`config.mk`:
```
export PLATFORM = asap7
export DESIGN_NAME = fill_ctrl
export DESIGN_NICKNAME = d
export VERILOG_FILES = /design/src/rtl/fill_ctrl.sv
export SDC_FILE = /design/constraint.sdc
export NUM_CORES = 1
export LEC_CHECK = 0
export BUFFER_PORTS_ARGS = -buffer_cell BUFx3_ASAP7_75t_R
export CORE_ASPECT_RATIO = 1.1
export CORE_MARGIN = 1
export CORE_UTILIZATION = 28
export CORNER = BC
export CTS_CLUSTER_SIZE = 25
export DETAILED_ROUTE_END_ITERATION = 16
export PLACE_DENSITY = 0.45
export SETUP_SLACK_MARGIN = 40.0
export SYNTH_ARGS = -nofsm -noshare
export SYNTH_HDL_FRONTEND = slang
export SYNTH_SLANG_ARGS = --single-unit
```
`constraint.sdc`:
```
# times in ps, capacitances in fF
create_clock -name CLK -period 290 [get_ports CLK]
set_input_delay 14.5 -clock CLK [delete_from_list [all_inputs] [get_ports CLK]]
set_output_delay 14.5 -clock CLK [all_outputs]
set_load 1 [all_outputs]
```
`src/rtl/fill_ctrl.sv`:
```
// Bottle-filling station controller: index, settle, fill to level, hand off to sealing, release on VE.
// Optional FILL_COUNT_SAT_EN: COUNT saturates at all-ones instead of wrapping.
module fill_ctrl #(
    parameter int SETTLE_CYC   = 4,
    parameter int FILL_TIMEOUT = 200,
    parameter int CNT_W        = 8
) (
    input  logic             CLK,
    input  logic             RST,
    input  logic             START,
    input  logic             STOP,
    input  logic             PG,
    input  logic             NIVEL,
    input  logic             VE,
    input  logic             ACK,
    output logic             MOTOR,
    output logic             VALV,
    output logic             CH,
    output logic             ERRO,
    output logic [CNT_W-1:0] COUNT,
    output logic [2:0]       dbg_state
);

    typedef enum logic [2:0] {
        IDLE   = 3'd0,
        MOVE   = 3'd1,
        SETTLE = 3'd2,
        FILL   = 3'd3,
        DONE   = 3'd4,
        EXIT   = 3'd5,
        FAULT  = 3'd6
    } state_t;

    localparam int TMAX = (SETTLE_CYC > FILL_TIMEOUT) ? SETTLE_CYC : FILL_TIMEOUT;
    localparam int TW   = $clog2(TMAX + 1);

    state_t        state, state_n;
    logic [TW-1:0] timer, timer_n;
    logic          stop_req, stop_req_n;
    logic          cnt_inc;
    logic          settle_done;
    logic          fill_timeout;

    // The PG cycle seen in MOVE is the first settle cycle, so SETTLE itself
    // holds SETTLE_CYC-1 cycles (at least one).
    assign settle_done  = (int'(timer) + 2 >= SETTLE_CYC);
    assign fill_timeout = (int'(timer) == FILL_TIMEOUT - 1);
    assign dbg_state    = state;

    always_ff @(posedge CLK) begin
        if (RST) begin
            state    <= IDLE;
            timer    <= '0;
            stop_req <= 1'b0;
            COUNT    <= '0;
        end else begin
            state    <= state_n;
            timer    <= timer_n;
            stop_req <= stop_req_n;
            if (cnt_inc) begin
`ifdef FILL_COUNT_SAT_EN
                if (COUNT != '1) COUNT <= COUNT + 1'b1;
`else
                COUNT <= COUNT + 1'b1;
`endif
            end
        end
    end

    always_comb begin
        state_n    = state;
        timer_n    = timer;
        stop_req_n = stop_req;
        cnt_inc    = 1'b0;
        case (state)
            IDLE: begin
                if (START && !STOP) state_n = MOVE;
            end
            MOVE: begin
                if (STOP) begin
                    state_n = IDLE;
                end else if (PG) begin
                    state_n = SETTLE;
                    timer_n = '0;
                end
            end
            SETTLE: begin
                if (STOP) begin
                    state_n = IDLE;
                end else if (!PG) begin
                    state_n = MOVE;
                end else if (settle_done) begin
                    state_n = FILL;
                    timer_n = '0;
                end else begin
                    timer_n = timer + 1'b1;
                end
            end
            FILL: begin
                if (STOP) stop_req_n = 1'b1;
                // Level reached wins over a lost bottle or the timeout cycle.
                if (NIVEL) begin
                    state_n = DONE;
                    cnt_inc = 1'b1;
                end else if (!PG || fill_timeout) begin
                    state_n = FAULT;
                end else begin
                    timer_n = timer + 1'b1;
                end
            end
            DONE: begin
                if (VE) state_n = EXIT;
            end
            EXIT: begin
                if (!PG) begin
                    if (stop_req || STOP) begin
                        state_n    = IDLE;
                        stop_req_n = 1'b0;
                    end else begin
                        state_n = MOVE;
                    end
                end
            end
            FAULT: begin
                stop_req_n = 1'b0;
                if (ACK) state_n = IDLE;
            end
            default: begin
                state_n    = IDLE;
                timer_n    = '0;
                stop_req_n = 1'b0;
            end
        endcase
    end

    always_comb begin
        MOTOR = 1'b0;
        VALV  = 1'b0;
        CH    = 1'b0;
        ERRO  = 1'b0;
        case (state)
            MOVE:    MOTOR = 1'b1;
            FILL:    VALV  = 1'b1;
            DONE:    CH    = 1'b1;
            EXIT:    MOTOR = 1'b1;
            FAULT:   ERRO  = 1'b1;
            default: ;
        endcase
    end

endmodule

```
# Word level (Yosys, flattened, before mapping)
# Cells that the tools add are included.
# word_totals
reg_bits,20
latch_bits,0
mem_bits_rw,0
mem_bits_ro,0
input_bits,8
out_inout_bits,15
memories,0
# op_classes
n_addsub,3
n_mul,0
div,0
order_cmp,1
eq_ne,22
shifts,0
muxes,31
n_bitwise,2
n_reduce_logical,12
# op_table
operator,count
8-bit two-way mux,7
3-bit two-way mux,11
8-bit case mux with 4 select lines,1
"2-bit inequality test, second input constant",12
3-bit case mux with 7 select lines,1
"8-bit by 1-bit adder with 8-bit output, second input constant",2
7-bit AND reduction,2
1-bit two-way mux,10
"8-bit by 2-bit adder with 9-bit output, second input constant",1
"3-bit equality test, second input constant",3
"9-bit by 3-bit >= comparator with 1-bit output, second input constant",1
"8-bit by 7-bit equality test with 1-bit output, second input constant",1
4-bit OR reduction,2
"3-bit by 2-bit equality test with 1-bit output, second input constant",2
"3-bit inequality test, second input constant",2
"4-bit inequality test, second input constant",1
4-bit AND reduction,1
"3-bit by 1-bit equality test with 1-bit output, second input constant",1
3-bit logical NOT,1
1-bit case mux with 3 select lines,1
1-bit logical NOT,2
1-bit logical OR,2
1-bit inverter,2
2-bit OR reduction,1
1-bit logical AND,1

# Depth between registers and ports, before layout
# Gate-level depths: netlist of run 1.
# depth
word_depth,6
mapped_depth,8
ltp_nobuf,6

# Least setup slack after synthesis of run 1
# Ideal clock, no wire load.
# synth_timing
path_kind,flip-flop to flip-flop
from,register state[0] (netlist: dbg_state[0])
to,register COUNT[7]
arrival_time_ps,203.7
required_ps,274.8
path_slack_ps,71.1
stages_incl_launch_ff,7
path_buffers,0
period_less_slack_ps,218.9
path_cell_list,DFFHQNx1 > OR2x6 > OR5x1 > OR2x2 > OR4x1 > OAI21x1 > AND3x2
# synth_between
elab_chain_len,2
# synth_lines
element,line_no,source
from (decl),37,"state_t state, state_n;"
from (signal assigned),57,state <= state_n;
3-bit by 2-bit equality test with 1-bit output,75,case (state)
1-bit two-way mux,75,
to (signal assigned),64,COUNT <= COUNT + 1'b1;
to (decl),20,"output logic [CNT_W-1:0] COUNT,"
# Every way passes these cells.
# A chain may end at the register's enable or synchronous reset.

# Final worst setup path of run 1
# layout_timing
from,register state[1] (netlist: dbg_state[1])
to,register timer[7]
# layout_between
elab_chain_len,4
# layout_lines
element,line_no,source
3-bit equality test or 3-bit logical NOT (tied branches),75,
4-bit OR reduction (no source line),n/a,
1-bit inverter (no source line),n/a,
7-bit AND reduction (no source line),n/a,
to (signal assigned),58,timer <= timer_n;
to (decl),38,"logic [TW-1:0] timer, timer_n;"
# Several ways; a longest one is shown, not always the timed one.

==> metrics.md, run 1 <==
| Metric | Value |
|---|---|
| GRT M4 Usage | around 1.3% |
| Yosys reg bits | 20 |
| M3 wire length | 166 um |
| Critical path class | reg2reg |
| Mean Syn Cell Area | 0.1204 sq um |
| H-tree levels | 1 |
| Final ANT Viol Nets | 0 |
| Worst slew margin | 74.58% |
| Worst Hold Class | in2reg |
| Cell Area, Placed | ~21 sq um |
| Final setup skew | between 2 and 3 ps |
| Die Footprint | 98.52 sq um |
| Final Max Slew Viols | 0 |
| Via density | roughly 6.0 |
| M3 Use GR | 9.023% |
| Clock root buffer | BUFx2 |
| Chip height | 10.31 um |
| Hold depth | 3 |
| Clock Pin Slew Worst Setup and Hold Paths | 29 ps |
| CTS Buf Count | 3 |
| M2 WL | 146 um |
| Synth top cells by count | 20 x DFFHQNx1, 17 x INVx1, 14 x AND3x1, 14 x AO21x1, 10 x NAND2x1 |
| Cells after Synth | 146 |
| Share of cells above drive strength 1 | approximately 30% |
| DRC | 0 |
| PortBufs | 22 |
| RD Place Congestion | ~0.53 |
| Largest vdd supply drop | 0.002857 V |
| Outcome | finished clean |
| Reg2reg setup slack | 52 ps |
| Clk Latency, worst-skew pair | 36 ps |
| Hold Fails Final Rpt | 0 |
| Yosys top cell by area | DFFHQNx1 |
| Layer with the highest usage | M2 |
| Pin count of the biggest net entering global routing | 15 |
| Capturing point of the worst reg2reg path | timer[7] |
| Launching point of the worst reg2reg path | dbg_state[1] |
| Synth top area share | 33.17% |
| Most frequent cell after synthesis | DFFHQNx1 |
| # resized after CTS | 0 |
| Final Total Pwr | 351.7 uW |
| Mapped Nets | 154 |
| Hold buffer count at cts | 2 |
| CORE AREA | about 61 sq um |
| Max_cap viols | 0 |
| Row cnt | 30 |
| Vias in the first global route | 1326 |
| Period minus WS final | 238.1 ps |
| Clock buffer depth | 2 |
| Drt pass-1 iters | 4 |
| Clock sink count | 20 |
| Die width | ~9.6 um |
| Critical Path Start Type | flop |
| Worst EP required | 319 ps |
| First-pass GRT wire length | 581 um |
| Final design area excluding fillers | 21.29 sq um |
| Routed len/inst | 1.559 um |
| Top Ports | 23 |
| Via Count | 1379 |
| Post-synthesis async set-or-reset flop share | 0% |
| Fillers | 308 |
| M4 wire len | 29 um |
| Worst R2R Path Depth | 6 |
| Leakage power | 0.01316 uW |
| Total negative setup slack | 0 ps |
| RSZ-0062 raised after global routing | false |
| ANT cells | 0 |
| Top_reg_cell synth | DFFHQNx1 |
| CTS tree | done |
| Least-Margin Pin Slew | just over 80 ps |
| Hold Path End | COUNT[0] |
| Max Freq | roughly 4.2 GHz |
| Count of final setup violators | 0 |
| Post-CTS setup buffers | 0 |
| Area growth from synthesis to layout | 21.06% |
| Layout Nets | 178 |
| Ranking of synthesized cells by area | DFFHQNx1 33%, AND3x1 7.0%, AO21x1 7.0%, NAND2x1 5.0%, OAI21x1 4.6% |
| Sequential area share after synthesis | 33.17% |
| Synth unique cells | 28 |
| Kind of end point of the critical path | flop |
| Syn Std Cell Area | 17.58 sq um |
| Setup WS post-layout | 51.86 ps |
| Hold path start | NIVEL |
| WP data arrival | 267 ps |
| Initial core utilization | 28.92% |
| PD cells | between 15000 and 20000 mW/mm^2 |
| YS warnings | 1 |
| M2 usage | 10.16% |
| Place WS | ~51 ps |
| Fin crit share | 82.12% |
| Global route overflow | 0 |
| Post-DP HPWL | 270.3 um |
| Gr usage total | 4.589% |
| Final wirelength | 357 um |
| Starting DRT DRC Count | 28 |
| Crit-path max FO | 11 |
-- cell families (layout without fill, tap and decap cells) --
family | after synthesis | count (layout) | synth area share, %
DFF | 20 | 20 | 33.17
xor gates and xnor gates | 4 | 4 | 3.731
buffers and inverters | 25 | 48 | 8.043
AOI/OAI and AO/OA | 32 | 32 | 19.98
and+or+nand+nor | 65 | 65 | 35.07
-- routing by layer --
metal | vias up | share of wire [%]
M1 | 559 | -
M6 | 0 | 0
M4 | 17 | 8.1
M5 | 0 | 4.2
M3 | 74 | 46
M2 | 729 | 41
M7 | - | 0
-- cells in the final DEF, fill, tap and decap left out --
cell type,count
BUFx3,25
AND3x2,1
OR3x1,9
BUFx2,5
OR2x6,1
XNOR2x2,2
OR4x1,6
NOR2x1,5
XNOR2x1,1
INVx3,1
OA211x2,3
OAI21x1,7
AND3x1,14
AO221x1,1
AO32x1,3
XOR2x2,1
AO21x1,14
AND2x2,9
NAND3x1,2
DFFHQNx1,20
OR5x1,3
OR2x2,1
AOI21x1,1
NAND2x1,10
OA21x2,1
AND4x1,4
AOI221x1,2
INVx1,17
-- registers in the layout, summed over array words and instances, names as in the netlist --
| register | flops |
|---|---|
| COUNT | 8 |
| dbg_state | 3 |
| stop_req | 1 |
| timer | 8 |
-- report_power, final --
group          leakage [uW]  switching (uW)  internal [uW]
clock network      0.000179            36.7           16.2
logic               0.00969            88.3           81.1
registers           0.00329            12.0            117
total                0.0132             137            215
-- stage by stage --
stage          hold slack [ps]  utilization, %  instances
4_1_cts                  5.056           35.01        229
6_report                 5.186           35.01        229
3_5_place_dp             26.56           34.29        223
5_1_grt                  3.841           35.01        229
3_3_place_gp             26.19           34.29        223
2_1_floorplan            11.18               -        146
-- cell type report --
| class | count | area, sq um | area share (%) |
|---|---|---|---|
| Multi-Input combinational cell | 101 | 10.34 | 48.56 |
| Tap cell | 60 | 1.750 | 8.219 |
| Sequential cell | 20 | 5.832 | 27.40 |
| Inverter | 17 | 0.7436 | 3.493 |
| Clock buffer | 3 | 0.2187 | 1.027 |
| Clock inverter | 1 | 0.07290 | 0.3425 |
| Timing Repair Buffer | 27 | 2.333 | 10.96 |
-- worst max-delay path by stage --
| stage | start | end | depth (start not counted) | slack (ps) |
|---|---|---|---|---|
| 2_1_floorplan | dbg_state[0] | COUNT[7] | 6 | 71 |
| 3_3_place_gp | dbg_state[1] | timer[7] | 6 | 53 |
| 3_5_place_dp | dbg_state[1] | timer[7] | 6 | 51 |
| 4_1_cts | dbg_state[1] | timer[7] | 6 | 53 |
| 5_1_grt | dbg_state[1] | timer[7] | 6 | 47 |
| 6_report | dbg_state[1] | timer[7] | 6 | 52 |
-- worst max-delay path: stages, from the launching register on --
cell and delay [ps]:
DFFHQNx1 59, XNOR2x2 30, OR4x1 25, AO32x1 43, OR3x1 33, XOR2x2 26, AND2x2 14
No activity file was read; power rests on OpenSTA's default activity.
==> run 2: changes to the inputs <==
Settings changed: PLACE_DENSITY 0.45 to 0.47.
Clock period 290 ps to 210 ps, I/O delays scaled along.
==> metrics.md, run 2 (synthesis gave the netlist of run 1 again) <==
| Metric | Value |
|---|---|
| Share of cells above drive strength 1 | 42.56% (+13 points) |
| Drt pass-1 iters | 3 (-1) |
| DRC | 0 (unchanged) |
| ANT cells | 0 (unchanged) |
| Fillers | 317 (+2.9%) |
| Vias in the first global route | 1481 (+12%) |
| Fin crit share | 98.14% (+16 points) |
| Clock root buffer | BUFx2 |
| First-pass GRT wire length | 613 um (+5.5%) |
| Clock Pin Slew Worst Setup and Hold Paths | 27 ps (-2 ps) |
| Pin count of the biggest net entering global routing | 15 (unchanged) |
| Via Count | 1502 (+8.9%) |
| Layout Nets | 204 (+15%) |
| Top Ports | 23 (unchanged) |
| Global route overflow | 0 (unchanged) |
| Largest vdd supply drop | 0.005271 V (+85%) |
| CTS Buf Count | 3 (unchanged) |
| Clock buffer depth | 2 (unchanged) |
| Final setup skew | 2.571 ps (+0.02372 ps) |
| Critical Path Start Type | flop |
| Period minus WS final | 206.1 ps (-32.04 ps) |
| Kind of end point of the critical path | flop |
| WP data arrival | 234 ps (-33 ps) |
| RD Place Congestion | 0.5272 (-0.19%) |
| CTS tree | done |
| Hold Fails Final Rpt | 0 (unchanged) |
| Leading cell type in the layout, fill and taps excluded | BUFx3 |
| Outcome | finished clean |
| Die width | 9.555 um (unchanged) |
| Worst slew margin | 76.19% (+1.6 points) |
| Routed len/inst | 1.486 um (-4.7%) |
| Reg2reg setup slack | 4 ps (-48 ps) |
| Clock sink count | 20 (unchanged) |
| Final Total Pwr | 585.1 uW (+66%) |
| H-tree levels | 1 (unchanged) |
| Worst EP required | 238 ps (-81 ps) |
| CORE AREA | 60.80 sq um (unchanged) |
| Row cnt | 30 (unchanged) |
| Max_cap viols | 0 (unchanged) |
| RSZ-0062 raised after global routing | true |
| Max Freq | 4.852 GHz (+16%) |
| Place WS | -2.990 ps (-53.99 ps) |
| Final ANT Viol Nets | 0 (unchanged) |
| Count of final setup violators | 0 (unchanged) |
| Chip height | 10.31 um (unchanged) |
| Initial core utilization | 28.92% (unchanged) |
| Gr usage total | 4.752% (+0.16 points) |
| Least-Margin Pin Slew | 76.18 ps (-5.172 ps) |
| Total negative setup slack | 0 ps (unchanged) |
| Worst Hold Class | in2reg |
| Leakage power | 0.01792 uW (+36%) |
| Final Max Slew Viols | 0 (unchanged) |
| Final wirelength | 379 um (+6.2%) |
| Post-DP HPWL | 284.4 um (+5.2%) |
| Crit-path max FO | 4 (-7) |
| Via density | 5.890 (-2.2%) |
| PortBufs | 22 (unchanged) |
| Area growth from synthesis to layout | 39.31% |
| Starting DRT DRC Count | 27 (-3.6%) |
| Critical path class | reg2reg |
| Setup WS post-layout | 3.899 ps (-47.96 ps) |
| PD cells | 23890 mW/mm^2 (+45%) |
| Clk Latency, worst-skew pair | 35 ps (about the same) |
| Most frequent cells in the layout | 39 x BUFx3, 20 x DFFHQNx1, 14 x INVx1, 14 x AO21x1, 13 x AND3x1 |
| Final hold slack | 6.695 ps (+1.508 ps) |
| Die Footprint | 98.52 sq um (unchanged) |
run 2: cell types whose count changed in the layout (fill, tap and decap cells not counted), sizes merged:
| cell | previous run | this run |
|---|---|---|
| BUF | 30 | 56 |
run 2: path summary, 6_finish.rpt:
kind,from,end,cells after the start
max,dbg_state[0],COUNT[7],6
min,RST,dbg_state[1],4
max reg2reg,dbg_state[0],COUNT[7],6
min reg2reg,COUNT[2],COUNT[2],2
run 2: where the power goes:
| group | total [uW] | switching (uW) | internal [uW] |
|---|---|---|---|
| logic | 339 | 152 | 187 |
| clock network | 71.9 | 49.6 | 22.3 |
| registers | 174 | 12.2 | 162 |
| total | 585 | 214 | 371 |
run 2: final cells by class:
cell class                 count  area, sq um  area share [%]
timing repair buffer          53        5.234           21.37
clock buffer                   3       0.2187          0.8929
clock inverter                 1      0.07290          0.2976
multi-input combinational    101        10.60           43.27
sequential                    20        5.832           23.81
tap                           60        1.750           7.143
inverter                      17       0.7873           3.214
run 2: worst max-delay path: stages (launching register included):
cell and delay (ps):
DFFHQNx1 50, OR2x6 24, OR5x1 38, OR2x2 20
OR4x1 34, OAI21x1 12, AND3x2 21
run 2: per-layer routing:
layer  wire, um  global-route usage [%]  up-vias
M2          151                   10.18      804
M6            0                       0        0
M1            -                       -      610
M4           23                   1.403       17
M5           15                   1.861        0
M7            0                       0        -
M3          189                   9.583       71
run 2: repair_timing:
action | 4_1_cts | 5_1_grt
hold buffers | 3 | 0
pin swaps | 7 | 6
endpoints found under the hold margin | 3 | 0
setup endpoints to repair | 21 | 23
gates resized for setup | 6 | 9
setup buffers | 9 | 1
run 2: metrics by stage:
step	std cells	utilization, %	instance area (sq um)
floorplan	146	-	17.60
global placement	238	36.67	22.29
detailed placement	238	36.67	22.29
CTS	254	39.42	23.97
global route	255	40.29	24.49
finish	255	40.29	24.49
==> run 3: changes to the inputs <==
Settings changed: CORE_ASPECT_RATIO 1.1 to not set, REMOVE_ABC_BUFFERS set to 1.
==> metrics.md, run 3 (synthesis gave the netlist of run 1 again) <==
| Metric | Value |
|---|---|
| Post-DP HPWL | 278 um (-2.3%) |
| Most frequent cells in the layout | 38 x BUFx3, 20 x DFFHQNx1, 15 x INVx1 |
| Final wirelength | 372 um (-1.8%) |
| Clk Latency, worst-skew pair | 36 ps (about the same) |
| Hold depth | 4 (unchanged) |
| Via Count | 1495 (-0.47%) |
| Fin crit share | 99.24% (+1.1 points) |
| Worst Hold Class | in2reg |
| Hold Fails Final Rpt | 0 (unchanged) |
| PD cells | 25620 mW/mm^2 (+7.3%) |
| Period minus WS final | 208.4 ps (+2.295 ps) |
| Leading cell type in the layout, fill and taps excluded | BUFx3 |
| M3 Use GR | 8.762% (-0.82 points) |
| Count of final setup violators | 0 (unchanged) |
| Critical path class | reg2reg |
| Outcome | finished clean |
| Chip height | 9.924 um (-3.8%) |
| Worst slew margin | 76.56% (+0.37 points) |
| Reg2reg setup slack | 2 ps (-2 ps) |
| CTS Buf Count | 3 (unchanged) |
| Kind of end point of the critical path | flop |
| Share of cells above drive strength 1 | 43.65% (+1.1 points) |
| Die width | 9.924 um (+3.9%) |
| Sequential Area | 5.832 sq um (unchanged) |
| Total negative setup slack | 0 ps (unchanged) |
| Max_cap viols | 0 (unchanged) |
| Routed len/inst | 1.459 um (-1.8%) |
| GRT M4 Usage | 1.902% (+0.50 points) |
| Leakage power | 0.01822 uW (+1.7%) |
| Max Freq | 4.799 GHz (-1.1%) |
| Least-Margin Pin Slew | 75.00 ps (-1.177 ps) |
| Clock sink count | 20 (unchanged) |
| Top Ports | 23 (unchanged) |
| Worst EP required | 238 ps (about the same) |
| Clock root buffer | BUFx2 |
| Worst R2R Path Depth | 6 (unchanged) |
| Via density | 5.863 (-0.47%) |
| First-pass GRT wire length | 613 um (unchanged) |
| Final Core Density | 40.43% (+0.15 points) |
| ANT cells | 0 (unchanged) |
| Fillers | 315 (-0.63%) |
| Final setup skew | 3.389 ps (+0.8176 ps) |
| Drt pass-1 iters | 3 (unchanged) |
| Critical Path Start Type | flop |
| Pin count of the biggest net entering global routing | 15 (unchanged) |
| Area of the multi-input gates | 10.77 sq um (+1.7%) |
| Crit-path max FO | 5 (+1) |
| WP data arrival | 237 ps (+3 ps) |
| Row cnt | 29 (-3.3%) |
| DRC | 0 (unchanged) |
| Largest vdd supply drop | 0.005067 V (-3.9%) |
| Layout Nets | 206 (+0.98%) |
| Place WS | -8.689 ps (-5.699 ps) |
| H-tree levels | 1 (unchanged) |
| Final cell count without fillers | 255 (unchanged) |
| Final Max Slew Viols | 0 (unchanged) |
| Final ANT Viol Nets | 0 (unchanged) |
| Capturing point of the worst reg2reg path | timer[7] |
| CTS tree | done |
| Vias in the first global route | 1378 (-7.0%) |
| Starting DRT DRC Count | 17 (-37%) |
| Global route overflow | 0 (unchanged) |
| Initial core utilization | 28.48% (-0.44 points) |
| Die Footprint | 98.49 sq um (about the same) |
| Gr usage total | 4.722% (-0.029 points) |
| Area growth from synthesis to layout | 41.96% |
| RSZ-0062 raised after global routing | true |
| PortBufs | 22 (unchanged) |
| Setup WS post-layout | 1.604 ps (-2.295 ps) |
| CORE AREA | 61.73 sq um (+1.5%) |
| Hold path start | RST |
| # placed instances | 235 (-1.3%) |
| Hold Path End | dbg_state[2] |
| RD Place Congestion | 0.5058 (-4.1%) |
| M2 usage | 10.87% (+0.68 points) |
| Clock Pin Slew Worst Setup and Hold Paths | 29 ps (+2 ps) |
| Layer with the highest usage | M2 |
| Launching point of the worst reg2reg path | dbg_state[0] |
| Clock buffer depth | 2 (unchanged) |
[run 3: changes by cell type in the layout (fill, tap and decap cells not counted), sizes merged]
cell  delta
BUF      +2
[run 3: power by group]
part / internal, uW / leakage (uW) / switching, uW / total, uW
combinational: 227 / 0.0148 / 167 / 394
clock: 22.3 / 0.000179 / 50.3 / 72.5
sequential: 162 / 0.00329 / 11.2 / 173
[run 3: worst max path at each step]
stage | to | slack [ps] | cells after the start | from
CTS | timer[7] | 0.9 | 6 | dbg_state[0]
finish | timer[7] | 2 | 6 | dbg_state[0]
detailed placement | timer[2] | -9 | 7 | dbg_state[0]
global route | timer[2] | -4 | 7 | dbg_state[0]
global placement | timer[2] | -6 | 7 | dbg_state[0]
floorplan | timer[7] | -45 | 6 | dbg_state[2]
[run 3: critical path, stage by stage, from the launching register on]
cell,delay (ps)
DFFHQNx1,51
XNOR2x2,28
OR4x1,24
AO32x2,32
OR3x1,26
XOR2x2,25
AND2x2,14
[run 3: per-layer routing]
| layer | up-vias | routed length, um | share of wire, % |
|---|---|---|---|
| M5 | 0 | 13 | 3.5 |
| M6 | 0 | 0 | 0 |
| M2 | 801 | 157 | 42 |
| M1 | 614 | - | - |
| M4 | 13 | 29 | 7.8 |
| M7 | - | 0 | 0 |
| M3 | 67 | 171 | 46 |
[run 3: layout make-up]
class | instances | share of cell area, %
Multi-Input combinational cell | 101 | 43.17
Sequential cell | 20 | 23.36
Timing Repair Buffer | 55 | 22.25
Tap cell | 58 | 6.776
Inverter | 17 | 3.271
Clock buffer | 3 | 0.8762
Clock inverter | 1 | 0.2921
[run 3: metrics by stage]
step           area [sq um]  hold WS, ps  total power (uW)
6_report              24.96        2.224             639.5
5_1_grt               24.96        1.104             659.8
4_1_cts               23.85       0.9102             584.8
3_5_place_dp          22.02        23.17             449.3
3_3_place_gp          22.02        23.45             448.3
2_1_floorplan         16.91        7.182             359.6
[run 3: repair_timing]
action | CTS | global route
setup endpoints to repair | 19 | 20
gates resized for setup | 12 | 17
hold buffers | 3 | 0
setup buffers | 9 | 4
endpoints found under the hold margin | 3 | 0
pin swaps | 20 | 9
